`config.mk`:
```
export PLATFORM = ihp-sg13g2
export DESIGN_NAME = match_ctrl_flat
export DESIGN_NICKNAME = d
export VERILOG_FILES = /design/src/rtl/match_ctrl_if.sv /design/src/rtl/match_ctrl.sv /design/src/flat_wrapper.sv
export SDC_FILE = /design/constraint.sdc
export NUM_CORES = 1
export LEC_CHECK = 0
export BUFFER_PORTS_ARGS = -buffer_cell sg13g2_buf_1
export CORE_UTILIZATION = 56
export CTS_CLUSTER_SIZE = 8
export DETAILED_ROUTE_END_ITERATION = 8
export PLACE_DENSITY_LB_ADDON = 0.05
export SKIP_LAST_GASP = 1
export SLEW_MARGIN = 15
export SYNTH_ARGS = -nofsm -noshare
export SYNTH_HDL_FRONTEND = slang
export SYNTH_SLANG_ARGS = --single-unit
```
`constraint.sdc`:
```
create_clock -name pixel_clk -period 2.94 [get_ports pixel_clk]
set_clock_uncertainty 0.05 [all_clocks]
set_input_delay 0.441 -clock pixel_clk [delete_from_list [all_inputs] [get_ports pixel_clk]]
set_output_delay 0.441 -clock pixel_clk [all_outputs]
set_load 0.005 [all_outputs]
```
`src/rtl/match_ctrl_if.sv`:
```
// Signal bundle between the match sequencer and the ball/paddle datapath.
// The slave side is the sequencer; the master side drives the game events.
interface match_ctrl_if #(
    parameter int SCORE_W = 4
);
    logic               start_btn;
    logic               frame_tick;
    logic               miss_a;
    logic               miss_b;
    logic               ball_run;
    logic               ball_load;
    logic               serve_dir;
    logic [SCORE_W-1:0] score_a;
    logic [SCORE_W-1:0] score_b;
    logic               game_over;
    logic               winner;
    logic [2:0]         state;

    modport master (
        output start_btn, frame_tick, miss_a, miss_b,
        input  ball_run, ball_load, serve_dir, score_a, score_b,
               game_over, winner, state
    );

    modport slave (
        input  start_btn, frame_tick, miss_a, miss_b,
        output ball_run, ball_load, serve_dir, score_a, score_b,
               game_over, winner, state
    );
endinterface

```
`src/rtl/match_ctrl.sv`:
```
// Game-level sequencer for ping-pong: serve countdown, rally, point freeze,
// scoring and match end. Every output comes straight from a register.
module match_ctrl #(
    parameter int SCORE_W      = 4,
    parameter int WIN_SCORE    = 7,
    parameter int SERVE_FRAMES = 60,
    parameter int POINT_FRAMES = 30
) (
    input  logic        pixel_clk,
    input  logic        reset,
    match_ctrl_if.slave bus
);
    localparam int MAX_FRAMES = (SERVE_FRAMES > POINT_FRAMES) ? SERVE_FRAMES : POINT_FRAMES;
    localparam int CNT_W      = $clog2(MAX_FRAMES + 1);

    localparam logic [CNT_W-1:0]   SERVE_LD  = CNT_W'(SERVE_FRAMES);
    localparam logic [CNT_W-1:0]   POINT_LD  = CNT_W'(POINT_FRAMES);
    localparam logic [CNT_W-1:0]   CNT_ONE   = CNT_W'(1);
    localparam logic [SCORE_W-1:0] WIN_VAL   = SCORE_W'(WIN_SCORE);
    localparam logic [SCORE_W-1:0] SCORE_ONE = SCORE_W'(1);

    typedef enum logic [2:0] {
        ST_IDLE      = 3'd0,
        ST_SERVE     = 3'd1,
        ST_PLAY      = 3'd2,
        ST_POINT     = 3'd3,
        ST_GAME_OVER = 3'd4
    } state_e;

    state_e             r_state,     w_state;
    logic [CNT_W-1:0]   r_cnt,       w_cnt;
    logic               r_ball_run,  w_ball_run;
    logic               r_ball_load, w_ball_load;
    logic               r_serve_dir, w_serve_dir;
    logic [SCORE_W-1:0] r_score_a,   w_score_a;
    logic [SCORE_W-1:0] r_score_b,   w_score_b;
    logic               r_game_over, w_game_over;
    logic               r_winner,    w_winner;
    logic               r_start_q;
    logic               r_armed;

    logic               w_start_edge;
    logic [SCORE_W-1:0] w_inc_a;
    logic [SCORE_W-1:0] w_inc_b;

    // r_armed blocks a start edge until the button has been seen low since
    // reset, so a button held through reset release cannot launch a match.
    assign w_start_edge = bus.start_btn & ~r_start_q & r_armed;
    assign w_inc_a      = r_score_a + SCORE_ONE;
    assign w_inc_b      = r_score_b + SCORE_ONE;

    always_comb begin
        // NOTE: every next-state value takes its held value first, so no path
        // through the case below can leave one unassigned and infer a latch.
        w_state     = r_state;
        w_cnt       = r_cnt;
        w_ball_run  = r_ball_run;
        w_ball_load = 1'b0;
        w_serve_dir = r_serve_dir;
        w_score_a   = r_score_a;
        w_score_b   = r_score_b;
        w_game_over = r_game_over;
        w_winner    = r_winner;

        case (r_state)
            ST_IDLE, ST_GAME_OVER: begin
                if (w_start_edge) begin
                    w_state     = ST_SERVE;
                    w_cnt       = SERVE_LD;
                    w_ball_run  = 1'b0;
                    w_ball_load = 1'b1;
                    w_serve_dir = 1'b0;
                    w_score_a   = '0;
                    w_score_b   = '0;
                    w_game_over = 1'b0;
                    w_winner    = 1'b0;
                end
            end

            ST_SERVE: begin
                if (bus.frame_tick) begin
                    if (r_cnt == CNT_ONE) begin
                        w_state    = ST_PLAY;
                        w_ball_run = 1'b1;
                    end else begin
                        w_cnt = r_cnt - CNT_ONE;
                    end
                end
            end

            ST_PLAY: begin
                if (bus.miss_a && bus.miss_b) begin
                    w_state    = ST_POINT;
                    w_cnt      = POINT_LD;
                    w_ball_run = 1'b0;
                end else if (bus.miss_a) begin
                    w_ball_run  = 1'b0;
                    w_score_b   = w_inc_b;
                    w_serve_dir = 1'b0;
                    if (w_inc_b == WIN_VAL) begin
                        w_state     = ST_GAME_OVER;
                        w_game_over = 1'b1;
                        w_winner    = 1'b1;
                    end else begin
                        w_state = ST_POINT;
                        w_cnt   = POINT_LD;
                    end
                end else if (bus.miss_b) begin
                    w_ball_run  = 1'b0;
                    w_score_a   = w_inc_a;
                    w_serve_dir = 1'b1;
                    if (w_inc_a == WIN_VAL) begin
                        w_state     = ST_GAME_OVER;
                        w_game_over = 1'b1;
                        w_winner    = 1'b0;
                    end else begin
                        w_state = ST_POINT;
                        w_cnt   = POINT_LD;
                    end
                end
            end

            ST_POINT: begin
                if (bus.frame_tick) begin
                    if (r_cnt == CNT_ONE) begin
                        w_state     = ST_SERVE;
                        w_cnt       = SERVE_LD;
                        w_ball_load = 1'b1;
                    end else begin
                        w_cnt = r_cnt - CNT_ONE;
                    end
                end
            end

            default: w_state = ST_IDLE;
        endcase
    end

    // NOTE: state registers use non-blocking assignments so every register
    // samples the pre-edge values, independent of statement order.
    always_ff @(posedge pixel_clk or negedge reset) begin
        if (!reset) begin
            r_state     <= ST_IDLE;
            r_cnt       <= '0;
            r_ball_run  <= 1'b0;
            r_ball_load <= 1'b0;
            r_serve_dir <= 1'b0;
            r_score_a   <= '0;
            r_score_b   <= '0;
            r_game_over <= 1'b0;
            r_winner    <= 1'b0;
            r_start_q   <= 1'b0;
            r_armed     <= 1'b0;
        end else begin
            r_state     <= w_state;
            r_cnt       <= w_cnt;
            r_ball_run  <= w_ball_run;
            r_ball_load <= w_ball_load;
            r_serve_dir <= w_serve_dir;
            r_score_a   <= w_score_a;
            r_score_b   <= w_score_b;
            r_game_over <= w_game_over;
            r_winner    <= w_winner;
            r_start_q   <= bus.start_btn;
            r_armed     <= r_armed | ~bus.start_btn;
        end
    end

    assign bus.ball_run  = r_ball_run;
    assign bus.ball_load = r_ball_load;
    assign bus.serve_dir = r_serve_dir;
    assign bus.score_a   = r_score_a;
    assign bus.score_b   = r_score_b;
    assign bus.game_over = r_game_over;
    assign bus.winner    = r_winner;
    assign bus.state     = r_state;
endmodule

```
`src/flat_wrapper.sv`:
```
// flat-port wrapper written by rule: the top's interface ports become plain ports
module match_ctrl_flat 
#(
    parameter int SCORE_W      = 4,
    parameter int WIN_SCORE    = 7,
    parameter int SERVE_FRAMES = 60,
    parameter int POINT_FRAMES = 30
)
  (pixel_clk, reset, bus_start_btn, bus_frame_tick, bus_miss_a, bus_miss_b, bus_ball_run, bus_ball_load, bus_serve_dir, bus_score_a, bus_score_b, bus_game_over, bus_winner, bus_state);
  match_ctrl_if #(.SCORE_W(SCORE_W)) bus_i ();
  input  logic pixel_clk;
  input  logic reset;
  input wire logic [$bits(bus_i.start_btn)-1:0] bus_start_btn;
  input wire logic [$bits(bus_i.frame_tick)-1:0] bus_frame_tick;
  input wire logic [$bits(bus_i.miss_a)-1:0] bus_miss_a;
  input wire logic [$bits(bus_i.miss_b)-1:0] bus_miss_b;
  output wire logic [$bits(bus_i.ball_run)-1:0] bus_ball_run;
  output wire logic [$bits(bus_i.ball_load)-1:0] bus_ball_load;
  output wire logic [$bits(bus_i.serve_dir)-1:0] bus_serve_dir;
  output wire logic [$bits(bus_i.score_a)-1:0] bus_score_a;
  output wire logic [$bits(bus_i.score_b)-1:0] bus_score_b;
  output wire logic [$bits(bus_i.game_over)-1:0] bus_game_over;
  output wire logic [$bits(bus_i.winner)-1:0] bus_winner;
  output wire logic [$bits(bus_i.state)-1:0] bus_state;
  assign bus_i.start_btn = bus_start_btn;
  assign bus_i.frame_tick = bus_frame_tick;
  assign bus_i.miss_a = bus_miss_a;
  assign bus_i.miss_b = bus_miss_b;
  assign bus_ball_run = bus_i.ball_run;
  assign bus_ball_load = bus_i.ball_load;
  assign bus_serve_dir = bus_i.serve_dir;
  assign bus_score_a = bus_i.score_a;
  assign bus_score_b = bus_i.score_b;
  assign bus_game_over = bus_i.game_over;
  assign bus_winner = bus_i.winner;
  assign bus_state = bus_i.state;
  match_ctrl #(.SCORE_W(SCORE_W), .WIN_SCORE(WIN_SCORE), .SERVE_FRAMES(SERVE_FRAMES), .POINT_FRAMES(POINT_FRAMES)) u_core (.pixel_clk(pixel_clk), .reset(reset), .bus(bus_i));
endmodule
```
Word level (Yosys, flattened, before mapping). Index checks and enable logic that the tools add are counted.

Output and inout bits: 16. Bits in registers: 24.

$add $sub $neg: 3. Multiplexer cells: 56. Reduce and logical (&&, ||, !) cells: 13. Bitwise logic cells: 5. Eq/ne operators: 23.

Operators by type and width (count): $mux W6 (10); $mux W3 (10); $mux W4 (6); $pmux W6 S4 (1); $mux W1 (21); $pmux W4 S2 (2); $ne A2 B2 Y1 const B (7); $ne A4 B3 Y1 const B (3); $pmux W3 S4 (1); $reduce_and A6 Y1 (2); $reduce_and A5 Y1 (2); $add A4 B1 Y4 const B (2); $eq A4 B3 Y1 const B (2); $pmux W1 S2 (4); $reduce_and A4 Y1 (2); $reduce_and A8 Y1 (1); $eq A3 B2 Y1 const B (2); $eq A6 B1 Y1 const B (1); $ne A2 B1 Y1 const B (3); $ne A3 B2 Y1 const B (2); $sub A6 B1 Y6 const B (1); $reduce_bool A4 Y1 (1); $eq A3 B1 Y1 const B (1); $eq A3 B3 Y1 const B (1); other kinds (10) (12).

Logic depth before layout (Yosys ltp). Gate-level depths: netlist (run 1).

Word-level depth: 7. Depth in mapped cells: 7. Depth with buffers taken out: 5.

Least setup slack after synthesis (run 1). No wires, ideal clock.

Path kind: in2reg. Start point: input port bus_start_btn. End point: register u_core.r_winner (netlist: u_core.bus.winner). Cell stages on the path: 5. Slack: 1631 ps. Path buffers: 0. Arrival: 1141 ps. Cell sequence: nand3b_1 > nand2b_1 > and2_1 > or4_1 > mux2_1.

Word-level cells in the longest chain between the ends: 4.

Ends and longest elaborated chain: start, declared (RTL line flat_wrapper.sv:13) `input wire logic [$bits(bus_i.start_btn)-1:0] bus_start_btn;`; $and A1 B1 Y1 (2 in a row) (RTL line match_ctrl.sv:48) `assign w_start_edge = bus.start_btn & ~r_start_q & r_armed;`; $ne A2 B1 Y1 (no line); $reduce_and A6 Y1 (no line); end signal, assigned (RTL line match_ctrl.sv:163) `r_winner <= w_winner;`; end, declared (RTL line match_ctrl.sv:38) `logic r_winner, w_winner;`.

No other way between the ends. A chain may end at the register's enable or synchronous reset.

Final worst setup path (run 1).
Start point: register u_core.r_state[1] (netlist: u_core.bus.state[1]). End point: register u_core.r_winner (netlist: u_core.bus.winner).

Word-level cells in the longest chain between the ends: 4. Elaborated cells on any way between the ends: 12. Those cells by class: 7 x eq/ne; 1 x mux; 4 x reduce/logical.

Ends and longest elaborated chain: start, declared (RTL line match_ctrl.sv:30) `state_e r_state, w_state;`; start signal, assigned (RTL line match_ctrl.sv:155) `r_state <= w_state;`; $eq A3 B3 Y1 or $logic_not A3 Y1 (tied branches) (RTL line match_ctrl.sv:65) `case (r_state)`; $reduce_or A2 Y1 (RTL line match_ctrl.sv:65); $ne A2 B1 Y1 (no line) or $reduce_bool A2 Y1 (tied branches); $reduce_and A6 Y1 (no line).

Several ways; a longest one is shown, not always the timed one.

==> results of run 1 <==
## routing by layer
metal   global-route usage [%]  share of wire, %
Metal5                       0                 0
Metal3                    9.66                43
Metal2                    17.3                54
Metal4                   0.140               2.6
## synth_stat cells
master	instances	area, µm²
buf_2	1	9.07
o21ai_1	18	163
nor3_1	8	72.6
nand2_1	15	109
mux2_1	2	36.3
nand4_1	3	32.7
nor2b_2	1	12.7
nor2b_1	5	45.4
dfrbpq_1	24	1180
a21o_1	1	12.7
nand2b_1	9	81.6
and3_1	1	12.7
nand3b_1	6	76.2
a22oi_1	1	10.8
or2_1	4	36.3
a21oi_2	1	14.5
buf_1	2	14.5
inv_1	6	32.7
nand3_1	8	72.6
and4_1	3	43.5
xnor2_1	1	14.5
nor2_1	12	87.1
a21oi_1	15	136
or4_1	3	43.5
buf_8	1	23.6
xor2_1	3	43.5
and2_1	7	63.5
nor4_1	4	43.5
nor2_2	2	21.8
## flip-flops by register name, summed over array words and instances (netlist names)
signal / count
u_core.bus.ball_load: 1
u_core.bus.ball_run: 1
u_core.bus.game_over: 1
u_core.bus.score_a: 4
u_core.bus.score_b: 4
u_core.bus.serve_dir: 1
u_core.bus.state: 3
u_core.bus.winner: 1
u_core.r_armed: 1
u_core.r_cnt: 6
u_core.r_start_q: 1
## cell usage in the layout, fill, tap and decap left out, types with 2 or more instances in the layout
cell,instances
nor4_1,4
and4_1,3
nand2b_1,9
inv_1,6
mux2_1,2
o21ai_1,18
and2_1,7
a21oi_1,15
nand3b_1,6
xor2_1,3
nand3_1,8
nand4_1,3
dfrbpq_1,24
nor2_2,2
or4_1,3
buf_2,5
or2_1,4
nor3_1,8
nand2_1,15
nor2_1,12
buf_1,28
nor2b_1,5
## layout make-up
type	instances	area, µm²	area share, %
Clock buffer	5	45.4	1.65
Inverter	6	32.7	1.19
Multi-Input combinational cell	133	1290	46.9
Sequential cell	24	1180	42.9
Timing Repair Buffer	28	203	7.41
## stage by stage
stage / setup slack (ns) / area (µm²) / hold slack, ns / std cells
final: 1.52 / 2740 / 0.244 / 196
after global routing: 1.40 / 2740 / 0.260 / 196
after CTS: 1.52 / 2740 / 0.248 / 196
after detailed placement: 1.41 / 2700 / 0.236 / 191
after global placement: 1.42 / 2700 / 0.225 / 191
after floorplan: 1.63 / 2540 / 0.212 / 167
## how the worst max path moves through the flow
stage | slack [ns] | depth (start not counted) | end
final | 1.52 | 6 | u_core.bus.winner
after global routing | 1.40 | 6 | u_core.bus.winner
after CTS | 1.52 | 6 | u_core.bus.winner
after detailed placement | 1.41 | 7 | u_core.r_cnt[0]
after global placement | 1.42 | 6 | u_core.bus.winner
after floorplan | 1.63 | 5 | u_core.bus.winner
## power breakdown
part	internal (mW)	switching (mW)
clock network	0.0341	0.0645
registers	0.544	0.0666
logic	0.0963	0.114
## cell families (layout without fill, tap and decap cells)
| family | count (synthesis) | in the layout | share of synthesized area, % |
|---|---|---|---|
| AND/OR/NAND/NOR | 91 | 91 | 33.6 |
| multiplexers | 2 | 2 | 1.43 |
| buffers and inverters | 10 | 39 | 3.14 |
| flip-flops | 24 | 24 | 46.3 |
| XOR/XNOR | 4 | 4 | 2.28 |
| AO/OA/AOI/OAI | 36 | 36 | 13.3 |
## critical path, cell delays in order (launching register included)
cell,delay (ns)
dfrbpq_1,0.24
buf_1,0.17
nor2_2,0.15
nor2b_2,0.25
a21oi_2,0.06
or4_1,0.24
mux2_1,0.15
==> run metrics, run 1 <==
post-layout util=64.0%; Die Wd=between 100 and 150 µm; largest net degree at the start of global routing=9; fmax=705 MHz; min cycle time layout=1.42 ns; Vias/cell=6.55; total number of vias=1284; number of H-tree levels=2; Initial DRT Pass Iterations=4; Cells after Synth=167; final-report hold violation count=0; area grow syn2layout=7.92%; DRC viols=0; Seq cells post-synth=24; post-route ant nets=0; first-pass GRT wire length=approximately 7800 µm; row count=17; r2r setup slk=1.52 ns; total setup buffers inserted after CTS=0; hold path depth=1; fill count=243; RSZ-0062 raised after global routing=false; drt wl/cell=23.0 µm; Data required, critical path=2.98 ns; initial antenna violation count=0; number of DRC markers in iteration 0=111; VDD IR max=3520 µV; Clk Latency, worst-skew pair=0.20 ns; WL Metal3=1950 µm; Syn Nets=173; max-fanout violation count=0; Die Span Y=102 µm; Max Cap Viol=0; hold_sp=u_core.r_armed; status=finished, final reports clean; TritonCTS clock tree=done; Clk pin slew, worst setup/hold paths=0.07 ns; wl on Metal2=roughly 2400 µm; HPWL Detailed=3520 µm; CTS resizes=0; Power Total=0.920 mW; Final #Nets=204; CTS root buf=buf_2; r2r startpoint=u_core.bus.state[1]; Worst Path Max Fanout=8; PortBufs=21; Slew Limit Fails=0; Ant. Diodes=0; Slew @ Worst Pin=0.285 ns; DRT Wirelength=4500 µm; FF-to-FF End=u_core.bus.winner; share of cells above drive strength 1=4.59%; critical path class=reg2reg; hold_buf cts=0; Longest Clk Path Bufs=2; Starting Density=approximately three fifths; Critical Path Source=u_core.bus.state[1]; # setup viols final=0; Worst Path Arrival=1.46 ns; worst-case hold path end point=u_core.r_armed; io pins=22; distinct cell type count after synthesis=29; TritonCTS Buffers=5; vias in the first global route=1287; Worst Hold Class=reg2reg; Slew HR=between 80% and 90%; setup TNS=0 ns; warnings from Yosys=1; fin crit share=between 40% and 50%; LEAKAGE=105 nW; die area=0.0105 mm²; crit path launch type=flop; # Taps=0; GPL Wtd Cong=roughly 0.49; Pwr per Cell Area=between 300 and 400 mW/mm²; Worst setup EP type=flop; Cell Area, Synth=approximately 0.0025 mm²; Metal4 wire length=118 µm; core box area=between 0.004 and 0.005 mm²; clk sink count=24; All-Layer GR Usage=6.52%; syn_area_per_cell=15.2 µm²; R2R cell count=6; Congestion Overflow GR=0; sequential share of the synthesized area=46.3%
No activity file was read; power rests on OpenSTA's default activity.
==> inputs of run 2 (changes only) <==
CORE_UTILIZATION = 51   (was 56)
clock period = 1.16 ns   (was 2.94 ns; I/O delays follow)
==> run 2 against run 1 <==
  * Register-to-register slack got worse by 1.5 ns
  * Global-route usage up 0.24 points
  * Cell area rose by 12%
  * Sequential cell count stayed put
  * Sequential share of layout area down 4.3 points
  * Largest cell class unchanged
  * Highest routed layer unchanged
==> run metrics, run 2 (synthesis gave the netlist of run 1 again) <==
status=finished, final reports clean; Die Wd=around 110 µm; All-Layer GR Usage=6.76%; number of DRC markers in iteration 0=85; io pins=22; Pwr per Cell Area=roughly 830 mW/mm²; GPL Wtd Cong=0.493; CP most frequent cell=nor3_1; largest net degree at the start of global routing=9; share of cells above drive strength 1=11.9%; number of H-tree levels=2; drt wl/cell=23.1 µm; PortBufs=21; Worst setup EP type=flop; min cycle time layout=1.12 ns; fill count=261; DRT Wirelength=5210 µm; total number of vias=1407; DRC viols=0; TritonCTS Buffers=5; setup TNS=0 ns; VDD IR max=7300 µV; placed insts=215; # Taps=0; row count=18; Worst Path Buf+Inv=1; Worst Hold Class=in2reg; first-pass GRT wire length=~8300 µm; non-filler cells, final=about 230; Starting Density=53.3%; Clk Latency, worst-skew pair=0.20 ns; die area=0.0112 mm²; CTS root buf=buf_4; Worst path top cell family by delay=simple AND/OR/NAND/NOR gates; fin crit share=a little over nine tenths; Longest Clk Path Bufs=2; crit-path max cell delay=0.24 ns; final-report hold violation count=0; Clk pin slew, worst setup/hold paths=0.05 ns; vias in the first global route=1402; Placed Area=~0.0029 mm²; crit path launch type=flop; most common cell after layout, fill and taps aside=buf_1; area occupied by multi-input gates=0.00134 mm²; commonest cells after routing, fill and taps aside=53 x buf_1, 19 x dfrbpq_1, 18 x o21ai_1, 15 x a21oi_1, 14 x nand2_1; HPWL Detailed=between 3000 and 4000 µm; area grow syn2layout=21.0%; Initial DRT Pass Iterations=4; Power Total=roughly 2.5 mW; design area=0.00308 mm²; initial antenna violation count=0; Slew HR=91.7%; max reg flops=6; post-route ant nets=0; LEAKAGE=117 nW; Register Area=between 0.001 and 0.0015 mm²; max-fanout violation count=0; TritonCTS clock tree=done; Top reg by flops=u_core.r_cnt; fmax=between 800 and 900 MHz; clk sink count=24; Max Cap Viol=0; # setup viols final=0; Final #Nets=234; Worst Path Max Fanout=5; Slew @ Worst Pin=0.209 ns; core box area=0.00477 mm²; Data required, critical path=1.18 ns; Slew Limit Fails=0; slowest CP cell=or4_1; Worst Path Arrival=1.14 ns; RSZ-0062 raised after global routing=true; Ant. Diodes=0; Congestion Overflow GR=0; Die Span Y=106 µm; critical path class=reg2reg; Vias/cell=6.23; worst path cell trace=buf_1 -> or4_1 -> nor3_1 -> nor3_1 -> nor4_2 -> a22oi_1
run 2: cell count changes in the layout (fill, tap and decap cells not counted), sizes merged:
| cell | delta |
|---|---|
| buf | +30 |
run 2: final timing paths:
kind	start	to	slack [ns]	cells past startpoint
max in group asynchronous	reset	u_core.bus.score_b[1]	0.58	2
max reg2reg	u_core.r_cnt[2]	u_core.r_cnt[5]	0.04	6
max	u_core.r_cnt[2]	u_core.r_cnt[5]	0.04	6
min	bus_start_btn	u_core.r_start_q	0.09	2
min in group asynchronous	reset	u_core.bus.score_a[0]	0.26	1
min reg2reg	u_core.r_armed	u_core.r_armed	0.25	1
run 2: area by class of cell:
class | instances | area share, %
Sequential cell | 24 | 38.5
Clock buffer | 5 | 2.36
Timing Repair Buffer | 58 | 14.6
Multi-Input combinational cell | 133 | 43.4
Inverter | 6 | 1.06
run 2: per-stage QoR:
stage / setup WS [ns] / utilization (%) / hold slack (ns)
after floorplan: 0.0274 / - / 0.156
after global placement: 0.0108 / 60.7 / 0.224
after CTS: 0.0258 / 62.2 / 0.0919
after detailed placement: -0.0134 / 60.7 / 0.228
after global routing: -0.0604 / 64.5 / 0.0889
final: 0.0401 / 64.5 / 0.0948
run 2: report_power, final:
group          internal [mW]  total [mW]  switching, mW
Combinational          0.295       0.640          0.345
Clock                  0.159       0.349          0.189
Sequential              1.40        1.55          0.151
run 2: layer usage:
layer | part of all wire, % | track usage (%) | routed length (µm) | up-vias
Metal5 | 0 | 0 | 0 | -
Metal4 | 2.8 | 0.133 | 145 | 0
Metal3 | 44 | 10.5 | 2300 | 36
Metal2 | 53 | 17.2 | 2760 | 644
Metal1 | - | - | - | 727
run 2: timing repair:
action / in CTS / in global routing
hold buffers: 0 / 0
gates resized for setup: 0 / 15
setup endpoints to repair: 0 / 17
setup buffers: 0 / 6
